`config.mk`:
```
export PLATFORM = asap7
export DESIGN_NAME = ins_fetch_queue
export DESIGN_NICKNAME = d
export VERILOG_FILES = /design/src/rtl/ifetch_pkg.sv /design/src/rtl/fetch_fifo.sv /design/src/rtl/ins_fetch_queue_chk.sv /design/src/rtl/ins_fetch_queue.sv
export SDC_FILE = /design/constraint.sdc
export NUM_CORES = 1
export LEC_CHECK = 0
export ABC_AREA = 1
export BUFFER_PORTS_ARGS = -buffer_cell BUFx2_ASAP7_75t_R
export CAP_MARGIN = 10
export CORE_MARGIN = 1
export CORE_UTILIZATION = 55
export CORNER = TC
export CTS_BUF_LIST = BUFx4_ASAP7_75t_R BUFx8_ASAP7_75t_R
export CTS_CLUSTER_DIAMETER = 20
export CTS_CLUSTER_SIZE = 14
export DETAILED_ROUTE_END_ITERATION = 10
export PLACE_DENSITY = 0.76
export SYNTH_ARGS = -nofsm -noshare
export SYNTH_HDL_FRONTEND = slang
export SYNTH_SLANG_ARGS = --single-unit
```
`constraint.sdc`:
```
# times in ps, capacitances in fF
create_clock -name clk -period 415 [get_ports clk]
set_clock_uncertainty 15 [all_clocks]
set_input_delay 83 -clock clk [delete_from_list [all_inputs] [get_ports clk]]
set_output_delay 83 -clock clk [all_outputs]
set_load 2 [all_outputs]
```
`src/rtl/ifetch_pkg.sv`:
```
// Shared constants and helpers for the instruction-fetch queue.
package ifetch_pkg;

    // Canonical RISC-V NOP (addi x0, x0, 0), shown on the decode port when idle.
    localparam logic [31:0] NOP_INSTR_C = 32'h0000_0013;

    // Fetch control states.
    localparam logic [0:0] S_RUN   = 1'b0;
    localparam logic [0:0] S_DRAIN = 1'b1;

    // Number of bits needed to hold values 0..n-1 (ceil(log2(n))).
    function automatic int unsigned clog2_f(input int unsigned n);
        int unsigned r;
        r = 32'd0;
        for (int unsigned i = 0; i < 32; i++) begin
            if ((32'd1 << i) < n) begin
                r = i + 32'd1;
            end
        end
        return r;
    endfunction

endpackage

```
`src/rtl/fetch_fifo.sv`:
```
// Small synchronous FIFO with circular pointers, occupancy count and a
// synchronous clear. Used for both the PC-tag FIFO and the instruction queue.
module fetch_fifo
    import ifetch_pkg::*;
#(
    parameter int WIDTH = 32,
    parameter int DEPTH = 2,
    localparam int CNT_W = clog2_f(DEPTH + 1),
    localparam int PTR_W = (DEPTH > 1) ? clog2_f(DEPTH) : 1
) (
    input  logic             clk,
    input  logic             reset_n,
    input  logic             clear,
    input  logic             push,
    input  logic [WIDTH-1:0] wdata,
    input  logic             pop,
    output logic [WIDTH-1:0] rdata,
    output logic             empty,
    output logic             full,
    output logic [CNT_W-1:0] count
);

    localparam logic [PTR_W-1:0] LAST_PTR = PTR_W'(DEPTH - 1);

    logic [WIDTH-1:0] mem_r [DEPTH];
    logic [PTR_W-1:0] rd_ptr_r;
    logic [PTR_W-1:0] wr_ptr_r;
    logic [CNT_W-1:0] count_r;
    logic             do_push_s;
    logic             do_pop_s;

    // Pointer advance with explicit wrap so non-power-of-two depths work.
    function automatic logic [PTR_W-1:0] ptr_inc(input logic [PTR_W-1:0] p);
        if (p == LAST_PTR) begin
            return {PTR_W{1'b0}};
        end else begin
            return p + PTR_W'(1);
        end
    endfunction

    // Qualify push/pop; a full FIFO still accepts a push when it pops in the same cycle.
    always_comb begin
        do_pop_s  = pop & (count_r != {CNT_W{1'b0}});
        do_push_s = push & ((count_r != CNT_W'(DEPTH)) | do_pop_s);
        empty     = (count_r == {CNT_W{1'b0}});
        full      = (count_r == CNT_W'(DEPTH));
        count     = count_r;
        rdata     = mem_r[rd_ptr_r];
    end

    // Entry storage.
    always_ff @(posedge clk or negedge reset_n) begin
        if (!reset_n) begin
            for (int i = 0; i < DEPTH; i++) begin
                mem_r[i] <= {WIDTH{1'b0}};
            end
        end else if (do_push_s && !clear) begin
            mem_r[wr_ptr_r] <= wdata;
        end
    end

    // Pointers and occupancy; clear empties the FIFO and wins over push/pop.
    always_ff @(posedge clk or negedge reset_n) begin
        if (!reset_n) begin
            rd_ptr_r <= {PTR_W{1'b0}};
            wr_ptr_r <= {PTR_W{1'b0}};
            count_r  <= {CNT_W{1'b0}};
        end else if (clear) begin
            rd_ptr_r <= {PTR_W{1'b0}};
            wr_ptr_r <= {PTR_W{1'b0}};
            count_r  <= {CNT_W{1'b0}};
        end else begin
            if (do_push_s) begin
                wr_ptr_r <= ptr_inc(wr_ptr_r);
            end
            if (do_pop_s) begin
                rd_ptr_r <= ptr_inc(rd_ptr_r);
            end
            case ({do_push_s, do_pop_s})
                2'b10:   count_r <= count_r + CNT_W'(1);
                2'b01:   count_r <= count_r - CNT_W'(1);
                default: count_r <= count_r;
            endcase
        end
    end

endmodule

```
`src/rtl/ins_fetch_queue_chk.sv`:
```
// Protocol and credit invariants of the fetch queue, kept apart from the datapath.
module ins_fetch_queue_chk (
    input logic clk,
    input logic reset_n,
    input logic q_push,
    input logic q_pop,
    input logic q_full,
    input logic gnt,
    input logic tag_full,
    input logic rsp,
    input logic tag_empty,
    input logic tag_count_ok,
    input logic stray_rvalid
);

    // The credit rule must always leave a free queue slot for a returning word.
    a_no_queue_overflow: assert property (@(posedge clk) disable iff (!reset_n)
        !(q_push && q_full && !q_pop));

    // A grant never exceeds the in-flight limit.
    a_no_tag_overflow: assert property (@(posedge clk) disable iff (!reset_n)
        !(gnt && tag_full && !rsp));

    // Counted responses always have a tag to pop.
    a_no_tag_underflow: assert property (@(posedge clk) disable iff (!reset_n)
        !(rsp && tag_empty));

    // Tag FIFO occupancy tracks the outstanding counter.
    a_tag_count: assert property (@(posedge clk) disable iff (!reset_n) tag_count_ok);

    // Responses with nothing outstanding (e.g. left over from before a reset) are ignored.
    c_stray_rvalid: cover property (@(posedge clk) disable iff (!reset_n) stray_rvalid);

endmodule

```
`src/rtl/ins_fetch_queue.sv`:
```
// Pipelined instruction fetch: issues reads on a req/gnt/rvalid bus with a
// bounded number in flight, tags returned words with their PC, queues them for
// decode, and discards in-flight responses after a flush.
module ins_fetch_queue
    import ifetch_pkg::*;
#(
    parameter int                ADDR_W          = 32,
    parameter int                DATA_W          = 32,
    parameter int                MAX_OUTSTANDING = 2,
    parameter int                FIFO_DEPTH      = 4,
    parameter logic [DATA_W-1:0] NOP_INSTR       = DATA_W'(NOP_INSTR_C)
) (
    input  logic              clk,
    input  logic              reset_n,
    input  logic [ADDR_W-1:0] pc_i,
    input  logic              pc_i_valid,
    output logic              pc_ready_o,
    input  logic              flush_i,
    input  logic              stop_request_overide,
    output logic [DATA_W-1:0] instruction_o,
    output logic [ADDR_W-1:0] instr_pc_o,
    output logic              instr_valid_o,
    input  logic              stall_i_EXEC,
    output logic              reset_able,
    output logic              data_clk,
    output logic              data_req_o,
    output logic [ADDR_W-1:0] data_addr_o,
    output logic              data_we_o,
    output logic [3:0]        data_be_o,
    output logic [DATA_W-1:0] data_wdata_o,
    input  logic              data_gnt_i,
    input  logic              data_rvalid_i,
    input  logic [DATA_W-1:0] data_rdata_i
);

    localparam int OUT_W = clog2_f(MAX_OUTSTANDING + 1);
    localparam int Q_W   = clog2_f(FIFO_DEPTH + 1);

    logic [0:0]               state_r;
    logic [0:0]               state_nxt_s;
    logic [OUT_W-1:0]         outstanding_r;
    logic [OUT_W-1:0]         outstanding_nxt_s;
    logic [OUT_W-1:0]         discard_r;
    logic [OUT_W-1:0]         discard_nxt_s;
    logic [31:0]              inflight_s;
    logic                     issue_ok_s;
    logic                     drain_done_s;
    logic                     req_s;
    logic                     gnt_s;
    logic                     rsp_s;
    logic                     drop_s;
    logic                     q_push_s;
    logic                     q_pop_s;
    logic                     q_empty_s;
    logic                     q_full_s;
    logic [Q_W-1:0]           q_count_s;
    logic [ADDR_W+DATA_W-1:0] q_rdata_s;
    logic [ADDR_W-1:0]        tag_s;
    logic                     tag_empty_s;
    logic                     tag_full_s;
    logic [OUT_W-1:0]         tag_count_s;
    logic                     stray_rvalid_s;

    // Issue, response and credit decisions for the current cycle.
    always_comb begin
        // Responses only count while something is outstanding.
        rsp_s          = data_rvalid_i & (outstanding_r != {OUT_W{1'b0}});
        stray_rvalid_s = data_rvalid_i & (outstanding_r == {OUT_W{1'b0}});
        drop_s         = rsp_s & (discard_r != {OUT_W{1'b0}});
        // Drain ends in the cycle the last discarded word arrives; issue may resume then.
        drain_done_s   = (state_r == S_DRAIN) & drop_s & (discard_r == OUT_W'(1));
        inflight_s     = 32'(outstanding_r) + 32'(q_count_s);
        issue_ok_s     = ((state_r == S_RUN) | drain_done_s)
                       & (inflight_s < 32'(FIFO_DEPTH))
                       & (32'(outstanding_r) < 32'(MAX_OUTSTANDING));
        req_s          = reset_n & pc_i_valid & ~flush_i & ~stop_request_overide & issue_ok_s;
        gnt_s          = req_s & data_gnt_i;
        q_push_s       = rsp_s & ~drop_s & ~flush_i;
        q_pop_s        = ~q_empty_s & ~stall_i_EXEC;
    end

    // Next-state for the outstanding/discard counters and the drain FSM.
    always_comb begin
        outstanding_nxt_s = outstanding_r;
        discard_nxt_s     = discard_r;
        state_nxt_s       = state_r;
        if (gnt_s && !rsp_s) begin
            outstanding_nxt_s = outstanding_r + OUT_W'(1);
        end else if (rsp_s && !gnt_s) begin
            outstanding_nxt_s = outstanding_r - OUT_W'(1);
        end else begin
            outstanding_nxt_s = outstanding_r;
        end
        // After a flush every read still in flight is stale; in drain these are
        // already marked, so the total simply tracks what remains outstanding.
        if (flush_i) begin
            discard_nxt_s = outstanding_r - (rsp_s ? OUT_W'(1) : OUT_W'(0));
        end else if (drop_s) begin
            discard_nxt_s = discard_r - OUT_W'(1);
        end else begin
            discard_nxt_s = discard_r;
        end
        case (state_r)
            S_RUN: begin
                if (flush_i && (discard_nxt_s != {OUT_W{1'b0}})) begin
                    state_nxt_s = S_DRAIN;
                end else begin
                    state_nxt_s = S_RUN;
                end
            end
            S_DRAIN: begin
                if (discard_nxt_s == {OUT_W{1'b0}}) begin
                    state_nxt_s = S_RUN;
                end else begin
                    state_nxt_s = S_DRAIN;
                end
            end
            default: state_nxt_s = S_RUN;
        endcase
    end

    // Counter and state registers.
    always_ff @(posedge clk or negedge reset_n) begin
        if (!reset_n) begin
            state_r       <= S_RUN;
            outstanding_r <= {OUT_W{1'b0}};
            discard_r     <= {OUT_W{1'b0}};
        end else begin
            state_r       <= state_nxt_s;
            outstanding_r <= outstanding_nxt_s;
            discard_r     <= discard_nxt_s;
        end
    end

    // PC tags of granted reads, popped in grant order as responses return.
    fetch_fifo #(
        .WIDTH (ADDR_W),
        .DEPTH (MAX_OUTSTANDING)
    ) u_tag_fifo (
        .clk     (clk),
        .reset_n (reset_n),
        .clear   (1'b0),
        .push    (gnt_s),
        .wdata   (pc_i),
        .pop     (rsp_s),
        .rdata   (tag_s),
        .empty   (tag_empty_s),
        .full    (tag_full_s),
        .count   (tag_count_s)
    );

    // Instruction queue of {pc, word}; its head is decode's view.
    fetch_fifo #(
        .WIDTH (ADDR_W + DATA_W),
        .DEPTH (FIFO_DEPTH)
    ) u_instr_queue (
        .clk     (clk),
        .reset_n (reset_n),
        .clear   (flush_i),
        .push    (q_push_s),
        .wdata   ({tag_s, data_rdata_i}),
        .pop     (q_pop_s),
        .rdata   (q_rdata_s),
        .empty   (q_empty_s),
        .full    (q_full_s),
        .count   (q_count_s)
    );

    // Decode-side and memory-side output drive.
    always_comb begin
        pc_ready_o   = gnt_s;
        data_req_o   = req_s;
        data_clk     = clk;
        data_we_o    = 1'b0;
        data_be_o    = 4'b1111;
        data_wdata_o = {DATA_W{1'b0}};
        reset_able   = (outstanding_r == {OUT_W{1'b0}}) & (discard_r == {OUT_W{1'b0}}) & ~req_s;
        if (req_s) begin
            data_addr_o = pc_i;
        end else begin
            data_addr_o = {ADDR_W{1'b0}};
        end
        if (q_empty_s) begin
            instr_valid_o = 1'b0;
            instruction_o = NOP_INSTR;
            instr_pc_o    = {ADDR_W{1'b0}};
        end else begin
            instr_valid_o = 1'b1;
            instruction_o = q_rdata_s[DATA_W-1:0];
            instr_pc_o    = q_rdata_s[ADDR_W+DATA_W-1:DATA_W];
        end
    end

    ins_fetch_queue_chk u_chk (
        .clk          (clk),
        .reset_n      (reset_n),
        .q_push       (q_push_s),
        .q_pop        (q_pop_s),
        .q_full       (q_full_s),
        .gnt          (gnt_s),
        .tag_full     (tag_full_s),
        .rsp          (rsp_s),
        .tag_empty    (tag_empty_s),
        .tag_count_ok (tag_count_s == outstanding_r),
        .stray_rvalid (stray_rvalid_s)
    );

endmodule

```
==> impl_metrics.csv, run 1 <==
group,metric,value,unit
logic_synthesis,synthesis.area,262,um2
finish,nNetsFinal,2504,
floorplan,die_h,23.8,um
timing,max_slew_margin,15.3,%
worst_hold_path,timing.hold.worst.class,"input port to flip-flop",
timing,final-hold-violation-count,0,
timing,maxSlewViolCount,0,
floorplan,placementRows,80,
logic_synthesis,yosysWarnings,1,
global_routing,grt_pass1_wl,9.36,mm
worst_setup_path,slowest_stage,"DFFASRHQNx1",
timing,worstMarginPinSlew,271,ps
worst_setup_path,arrival,349,ps
worst_setup_path,startpoint_type,"flip-flop",
route,drtIter0Drc,498,
global_routing,track_usage,12.7,%
route,dr.pass1.iters,4,
finish,mostFrequentLayoutCells,"AO21x1, TIEHIx1, DFFASRHQNx1",
floorplan,coreArea,471,um2
status,status,"complete, but fails checks",
route,wl_per_cell,2.34,um
timing,rsz0062_at_grt,"yes",
timing,finalSetupTns,-2349,ps
route,m3_length,3.05,mm
placed_design,io_buffers,172,
pwr,leakagePower,248,nW
finish,fillers,2461,
logic_synthesis,yosys.cell_types.count,35,
worst_setup_path,cp.required,317,ps
logic_synthesis,synth-seq-area-share,48.5,%
floorplan,fp.dieW,23.8,um
timing,fmax,2240,MHz
logic_synthesis,synth.area.top_cells,"DFFASRHQNx1, AO21x1, NOR2x1",
finish,area_growth,19.0,%
finish,final_common_cell,"AO21x1",
route,drt-m2-wl,2.06,mm
global_routing,overflow,0,
worst_setup_path,path_delay_family,"buffers and inverters",
route,postRouteAntennaNets,0,
timing,setup_viol,98,
finish,regArea,127,um2
route,vias_per_cell,7.28,
floorplan,start_util,55.7,%
global_routing,grt_max_degree,83,
route,wl,6.06,mm
worst_setup_path,critPathBufInv,5,
finish,drive_above_1_share,25.3,%
timing,finalWorstSetupSlack,-31.6,ps
logic_synthesis,syn_avg_cell_area,0.147,um2
run,drv_cap,0,
pwr,powerDensity,13900,nW/um2
timing,layout_min_cycle_time,447,ps
logic_synthesis,synth_top_cell_by_area,"DFFASRHQNx1",
status,violations,"negative setup slack",
worst_setup_path,max_stage_delay,77,ps
finish,diodes,0,
worst_setup_path,crit_path_end_kind,"primary output",
floorplan,dieArea,569,um2
timing,finalCritPeriodShare,108,%
logic_synthesis,syn_inst,1787,
worst_setup_path,crit_path_max_fanout,8,
clocking,clk_pin_slew,19,ps
global_routing,grt_pass1_vias,17300,
route,wl_m4,782,um
worst_setup_path,worstSetupPathType,"flip-flop to primary output",
route,drc,0,
clocking,tritoncts,"built",
placed_design,hpwl,3.46,mm
logic_synthesis,synth-seq-cells,336,
logic_synthesis,yosysTopAreaCellShare,48.5,%
route,num_vias,18900,
pwr,ir_worst_vdd,7.05,mV
finish,multi_input_area,110,um2
pwr,p_total,0.00434,W
floorplan,io-pin-count,210,
placed_design,gp_congestion,0.552,
worst_setup_path,critical_path.cell_chain,"INVx4 -> OAI21x1 -> BUFx3 -> OAI21x1 -> BUFx6f -> BUFx12f -> AND3x1 -> BUFx3",
clocking,clk_latency,109,ps
cell usage after synthesis, drive strengths merged:
| master | n |
|---|---|
| AOI21 | 67 |
| AO21 | 537 |
| AND3 | 43 |
| NAND2 | 16 |
| XNOR2 | 1 |
| NAND3 | 3 |
| TIEHI | 1 |
| AOI22 | 2 |
| NOR3 | 3 |
| AND2 | 3 |
| AOI211 | 1 |
| OA21 | 16 |
| AND5 | 1 |
| OR2 | 1 |
| TIELO | 1 |
| INV | 128 |
| XOR2 | 4 |
| DFFASRHQN | 336 |
| BUF | 178 |
| NOR2 | 300 |
| OR3 | 4 |
| OAI21 | 141 |
timing repair:
item / CTS / global route
endpoints found under the setup margin: 100 / 100
hold buffers: 113 / 13
endpoints found under the hold margin: 221 / 17
setup buffers: 28 / 12
gates cloned: 33 / 3
gates resized for setup: 183 / 36
pin swaps: 18 / 41
final timing paths:
| kind | from | endpoint | slack [ps] | cells past startpoint |
|---|---|---|---|---|
| worst max-delay path | outstanding_r[0] | data_addr_o[0] | -32 | 8 |
| worst min-delay path | data_rdata_i[26] | u_instr_queue.mem_r[218] | 3 | 3 |
| worst max register to register | u_instr_queue.count[1] | u_instr_queue.mem_r[221] | 9 | 11 |
| worst min register to register | u_instr_queue.wr_ptr_r[1] | u_instr_queue.wr_ptr_r[1] | 47 | 1 |
| max in group asynchronous | reset_n | u_instr_queue.mem_r[0] | 206 | 4 |
| min in group asynchronous | reset_n | u_instr_queue.mem_r[218] | 14 | 3 |
registers in the layout, indices dropped and copies added, names as in the netlist:
register	count
u_instr_queue.count	3
u_instr_queue.wr_ptr_r	2
u_instr_queue.rd_ptr_r	2
u_tag_fifo.rd_ptr_r	1
discard_r	2
u_tag_fifo.count	2
u_tag_fifo.wr_ptr_r	1
outstanding_r	2
u_tag_fifo.mem_r	64
u_instr_queue.mem_r	256
state_r	1
worst reg2reg max path, stage by stage, from the launching register on:
cell and delay (ps):
DFFASRHQNx1 71, BUFx3 29, NAND2x2 16, BUFx3 21, BUFx3 20, INVx1 9, AND3x1 21, NOR2x2 23
AND3x2 42, BUFx10 39, NOR2x1 64, AO21x1 26
kinds of logic after synthesis:
| logic type | Yosys count | share of synthesized area [%] |
|---|---|---|
| simple gates | 374 | 12.9 |
| flops | 336 | 48.5 |
| buf+inv | 306 | 9.68 |
| compound gates | 764 | 28.6 |
| other cells | 2 | 0.0333 |
| xor+xnor | 5 | 0.306 |
per-stage QoR:
stage	area (um2)	instances	setup WS, ps	util [%]	hold WS (ps)
floorplan	279	2158	60.7	-	44.3
global placement	283	2362	39.8	60.0	46.2
detailed placement	283	2362	33.9	60.0	47.5
CTS	309	2567	-39.7	65.7	0.00573
global route	312	2591	-44.0	66.3	0.0198
finish	312	2591	-31.6	66.3	2.69
per-layer routing:
metal | part of all wire, % | vias to the layer above | track usage, %
M4 | 13 | 158 | 3.22
M6 | 0 | 0 | 0
M3 | 50 | 1431 | 26.6
M1 | - | 6790 | -
M5 | 2.7 | 0 | 1.99
M2 | 34 | 10500 | 30.5
M7 | 0 | - | 0.0595
where the power goes:
| part | switching (W) | internal [W] |
|---|---|---|
| Sequential | 0.000202 | 0.00131 |
| Clock | 0.000300 | 0.000250 |
| Combinational | 0.00117 | 0.00112 |
| Total | 0.00167 | 0.00268 |
final cells by class:
class                           count  area share [%]
Timing Repair Buffer              416            13.6
Sequential cell                   336            40.8
Timing Repair inverter              2          0.0840
Inverter                          128            1.90
Tie cell                          373            5.22
Tap cell                          160            1.49
Clock inverter                      1          0.0233
Clock buffer                       31            1.70
Multi-Input combinational cell   1144            35.2
No activity file was read; power rests on OpenSTA's default activity.
==> run 2: changes to the inputs <==
Settings changed: RECOVER_POWER set to 50.
==> impl_metrics.csv, run 2 (synthesized netlist as in run 1, its figures left out) <==
group,metric,value,unit
worst_setup_path,endpoint,"data_addr_o[0]",
worst_setup_path,arrival,348,ps
finish,final_common_cell,"AO21x1",
finish,multi_input_area,110,um2
pwr,p_total,0.00434,W
global_routing,overflow,0,
worst_setup_path,crit_path_end_kind,"primary output",
worst_setup_path,r2r-start,"u_instr_queue.count[1]",
timing,final-hold-violation-count,0,
worst_setup_path,worstSetupPathType,"flip-flop to primary output",
worst_setup_path,r2r_slack,8,ps
clocking,tritoncts,"built",
route,vias_per_cell,7.27,
timing,finalSetupTns,-2388,ps
floorplan,dieArea,569,um2
floorplan,placementRows,80,
route,drc,0,
global_routing,grt_pass1_wl,9.36,mm
global_routing,grt_pass1_vias,17300,
clocking,clk_pin_slew,19,ps
timing,fmax,2240,MHz
route,drtIter0Drc,498,
route,wl,6.06,mm
finish,area_growth,18.9,%
pwr,leakagePower,247,nW
timing,rsz0062_at_grt,"yes",
finish,fin_area,312,um2
route,postRouteAntennaNets,0,
timing,finalCritPeriodShare,108,%
status,violations,"max-slew violations, negative setup slack",
placed_design,hpwl,3.46,mm
finish,mostFrequentLayoutCells,"AO21x1, TIEHIx1, DFFASRHQNx1",
timing,maxSlewViolCount,157,
finish,largest_reg_flops,256,
finish,nNetsFinal,2504,
timing,finalWorstSetupSlack,-31.2,ps
route,dr.pass1.iters,4,
floorplan,io-pin-count,210,
worst_setup_path,cp.required,317,ps
timing,setup_viol,98,
global_routing,grt_max_degree,83,
floorplan,fp.dieW,23.8,um
status,status,"complete, but fails checks",
finish,regArea,127,um2
placed_design,gp_congestion,0.552,
pwr,ir_worst_vdd,7.05,mV
finish,fillers,2468,
clocking,clk_latency,109,ps
global_routing,track_usage,12.7,%
worst_setup_path,startpoint_type,"flip-flop",
finish,drive_above_1_share,25.3,%
timing,max_slew_margin,-17.0,%
worst_setup_path,crit_start,"outstanding_r[0]",
pwr,powerDensity,13900,nW/um2
timing,worstMarginPinSlew,374,ps
finish,top_register,"u_instr_queue.mem_r",
worst_setup_path,r2r-end,"u_instr_queue.mem_r[139]",
worst_setup_path,worst_r2r_path_depth,12,
floorplan,coreArea,471,um2
placed_design,io_buffers,172,
route,wl_per_cell,2.34,um
finish,diodes,0,
timing,layout_min_cycle_time,446,ps
finish,final_cells,2591,
worst_setup_path,crit_path_max_fanout,8,
floorplan,start_util,55.7,%
placed_design,place_area,283,um2
route,num_vias,18800,
run,drv_cap,0,
floorplan,die_h,23.8,um
placed_design,placed_cells,2362,
worst_hold_path,timing.hold.worst.class,"input port to flip-flop",
-- run 2: changes by cell type in the layout (fill, tap and decap cells not counted) --
cell	change
BUFx8	-1
BUFx6f	-1
BUFx3	-5
BUFx2	+7
-- run 2: layer usage --
layer / up-vias / routed length, um / track usage, % / share of wire [%]
M7: - / 0 / 0.0595 / 0
M6: 0 / 0 / 0 / 0
M5: 0 / 158 / 1.99 / 2.6
M4: 147 / 795 / 3.22 / 13
M3: 1421 / 3050 / 26.6 / 50
M2: 10500 / 2060 / 30.5 / 34
M1: 6790 / - / - / -
-- run 2: through the flow --
| stage | util (%) | hold WS, ps | worst slack [ps] |
|---|---|---|---|
| after floorplan | - | 44.3 | 60.7 |
| after global placement | 60.0 | 46.2 | 39.8 |
| after detailed placement | 60.0 | 47.5 | 33.9 |
| after CTS | 65.7 | 0.00573 | -39.7 |
| after global routing | 66.2 | 0.0198 | -44.0 |
| final | 66.2 | 2.55 | -31.2 |
-- run 2: worst max-delay path: stages, from the launching register on --
cell and delay (ps):
DFFASRHQNx1 77, INVx4 14, OAI21x1 12, BUFx3 21, OAI21x1 22, BUFx6f 26
BUFx12f 18, AND3x1 26, BUFx3 20
-- run 2: cell type report --
class / instances / area share [%]
multi-input combinational: 1144 / 35.2
tap: 160 / 1.49
sequential: 336 / 40.8
tie: 373 / 5.23
clock buffer: 31 / 1.70
timing repair buffer: 416 / 13.5
timing repair inverter: 2 / 0.0841
clock inverter: 1 / 0.0234
inverter: 128 / 1.90
-- run 2: worst min path at each step --
stage                                         start                         to  slack, ps  cells after the start
after floorplan           u_instr_queue.wr_ptr_r[1]  u_instr_queue.wr_ptr_r[1]         44                      1
after global placement    u_instr_queue.wr_ptr_r[1]  u_instr_queue.wr_ptr_r[1]         46                      1
after detailed placement  u_instr_queue.wr_ptr_r[1]  u_instr_queue.wr_ptr_r[1]         47                      1
after CTS                                  pc_i[19]       u_tag_fifo.mem_r[19]      0.006                      4
after global routing                data_rdata_i[3]     u_instr_queue.mem_r[3]       0.02                      3
final                              data_rdata_i[26]   u_instr_queue.mem_r[218]          3                      3
-- run 2: power by group --
part | switching (W) | internal, W | total (W)
clock | 0.000300 | 0.000250 | 0.000550
sequential | 0.000202 | 0.00131 | 0.00151
combinational | 0.00117 | 0.00112 | 0.00228
total | 0.00167 | 0.00268 | 0.00434
-- run 2: timing repair --
action,CTS,global route
endpoints found under the setup margin,100,100
hold endpoints to repair,221,17
setup buffers,28,12
cloned,33,3
resized for setup,183,36
hold buffers,113,13
pin swaps,18,41
==> run 3: changes to the inputs <==
Settings changed: CORE_ASPECT_RATIO set to 0.7, CORE_MARGIN 1 to unset, SYNTH_HIERARCHICAL set to 1, SYNTH_MINIMUM_KEEP_SIZE set to 0.
==> impl_metrics.csv, run 3 <==
group,metric,value,unit
finish,final_common_cell,"AOI21x1",
global_routing,grt_pass1_wl,9.93,mm
timing,rsz0062_at_grt,"yes",
finish,largest_reg_flops,256,
logic_synthesis,synthesis.area,284,um2
pwr,leakagePower,289,nW
run,drv_cap,0,
finish,drive_above_1_share,28.4,%
placed_design,placed_cells,2632,
timing,worstMarginPinSlew,518,ps
route,drc,0,
finish,final_cells,2850,
timing,max_slew_margin,-61.9,%
finish,area_growth,20.1,%
worst_setup_path,worst_r2r_path_depth,11,
worst_setup_path,critPathBufInv,4,
worst_setup_path,r2r_slack,-2,ps
floorplan,fp.dieW,29.1,um
route,postRouteAntennaNets,0,
pwr,powerDensity,12300,nW/um2
status,status,"complete, but fails checks",
worst_setup_path,worstSetupPathDepth,8,
clocking,tritoncts,"built",
route,drtIter0Drc,355,
floorplan,die_h,21.0,um
floorplan,io-pin-count,210,
global_routing,grt_pass1_vias,19000,
timing,finalWorstSetupSlack,-40.7,ps
logic_synthesis,syn_avg_cell_area,0.140,um2
finish,multi_input_area,125,um2
finish,regArea,127,um2
logic_synthesis,yosysWarnings,34,
worst_setup_path,path_delay_family,"buffers and inverters",
worst_setup_path,crit_start,"u_instr_queue/rd_ptr_r[0]",
worst_setup_path,startpoint_type,"flip-flop",
worst_setup_path,r2r-start,"u_instr_queue/count[1]",
timing,maxSlewViolCount,93,
global_routing,grt_max_degree,93,
worst_setup_path,slowest_stage,"DFFASRHQNx1",
finish,mostFrequentLayoutCells,"AOI21x1, TIEHIx1, DFFASRHQNx1",
timing,setup_viol,104,
worst_setup_path,cp.required,317,ps
finish,fillers,2582,
worst_setup_path,max_stage_delay,60,ps
route,vias_per_cell,7.32,
placed_design,hpwl,3.89,mm
status,violations,"max-slew violations, negative setup slack",
clocking,clk_latency,108,ps
global_routing,overflow,0,
timing,layout_min_cycle_time,456,ps
logic_synthesis,syn_inst,2027,
placed_design,post-place-ws,10.7,ps
clocking,clk_pin_slew,20,ps
route,wl_per_cell,2.36,um
timing,finalCritPeriodShare,110,%
worst_setup_path,path_common_cell,"AO21x1",
worst_setup_path,crit_path_end_kind,"primary output",
worst_setup_path,endpoint,"instruction_o[0]",
placed_design,gp_congestion,0.548,
worst_setup_path,crit_path_max_fanout,6,
worst_setup_path,arrival,358,ps
placed_design,io_buffers,172,
finish,top_register,"u_instr_queue/mem_r",
route,num_vias,20900,
route,wl,6.74,mm
pwr,ir_worst_vdd,6.68,mV
floorplan,coreArea,512,um2
worst_setup_path,worstSetupPathType,"flip-flop to primary output",
floorplan,dieArea,612,um2
floorplan,start_util,55.4,%
finish,diodes,0,
route,dr.pass1.iters,4,
timing,final-hold-violation-count,0,
finish,nNetsFinal,2748,
worst_setup_path,critical_path.cell_chain,"BUFx10 -> INVx11 -> BUFx16f -> AO21x1 -> AO21x1 -> OA21x2 -> OR2x2 -> BUFx6f",
worst_hold_path,timing.hold.worst.class,"input port to async pin",
timing,fmax,2190,MHz
global_routing,track_usage,12.5,%
worst_setup_path,r2r-end,"u_instr_queue/mem_r[164]",
floorplan,placementRows,70,
run 3: report_power, final:
group	internal (W)	leakage (nW)	switching (W)	total (W)
Combinational	0.00128	222	0.00116	0.00244
Clock	0.000249	7.23	0.000304	0.000553
Sequential	0.00109	59.7	0.0000925	0.00118
Total	0.00262	289	0.00155	0.00418
run 3: layer usage:
metal / vias to the layer above / GRT usage, % / routed length [um] / share of wire, %
M1: 7365 / - / - / -
M2: 11600 / 30.7 / 2350 / 35
M3: 1724 / 25.6 / 3280 / 49
M4: 211 / 2.82 / 895 / 13
M5: 0 / 2.23 / 203 / 3.0
M6: 0 / 0 / 0 / 0
M7: - / 0 / 0 / 0
run 3: worst min-delay path by stage:
stage                                        start                  endpoint  slack [ps]
after floorplan                            reset_n              discard_r[0]          47
after global routing               data_rdata_i[0]   u_instr_queue/mem_r[64]         0.2
after detailed placement  u_instr_queue/mem_r[154]  u_instr_queue/mem_r[154]          52
after global placement     u_instr_queue/mem_r[57]   u_instr_queue/mem_r[57]          51
after CTS                                 pc_i[17]      u_tag_fifo/mem_r[17]         0.1
final                                      reset_n  u_instr_queue/mem_r[237]           3
run 3: repair_timing:
action                                 4_1_cts  5_1_grt
gates resized for setup                    198      139
setup endpoints to repair                  100      161
endpoints found under the hold margin      193       33
pin swaps                                   35        9
setup buffers                               15       15
cloned                                      25       16
hold buffers                               109       11
run 3: per-stage QoR:
stage / instance area, um2 / util, % / TNS [ps] / power (W) / hold slack, ps
2_1_floorplan: 300 / - / 0 / 0.00268 / 46.8
3_3_place_gp: 307 / 59.9 / 0 / 0.00302 / 51.2
3_5_place_dp: 307 / 59.9 / 0 / 0.00305 / 52.1
4_1_cts: 332 / 64.7 / -3021 / 0.00394 / 0.137
5_1_grt: 341 / 66.5 / -4442 / 0.00431 / 0.223
6_report: 341 / 66.5 / -3117 / 0.00418 / 2.67
run 3: layout make-up:
class	count	share of cell area, %
inverters	289	3.83
tie cells	376	4.83
well taps	176	1.51
clock buffers	31	1.56
flip-flops and latches	336	37.4
repair inverters	4	0.188
repair buffers	426	14.0
multi-input cells	1212	36.7
run 3: worst min-delay path, stage by stage:
cell and delay [ps]:
BUFx2 14, BUFx8 23, BUFx6f 40
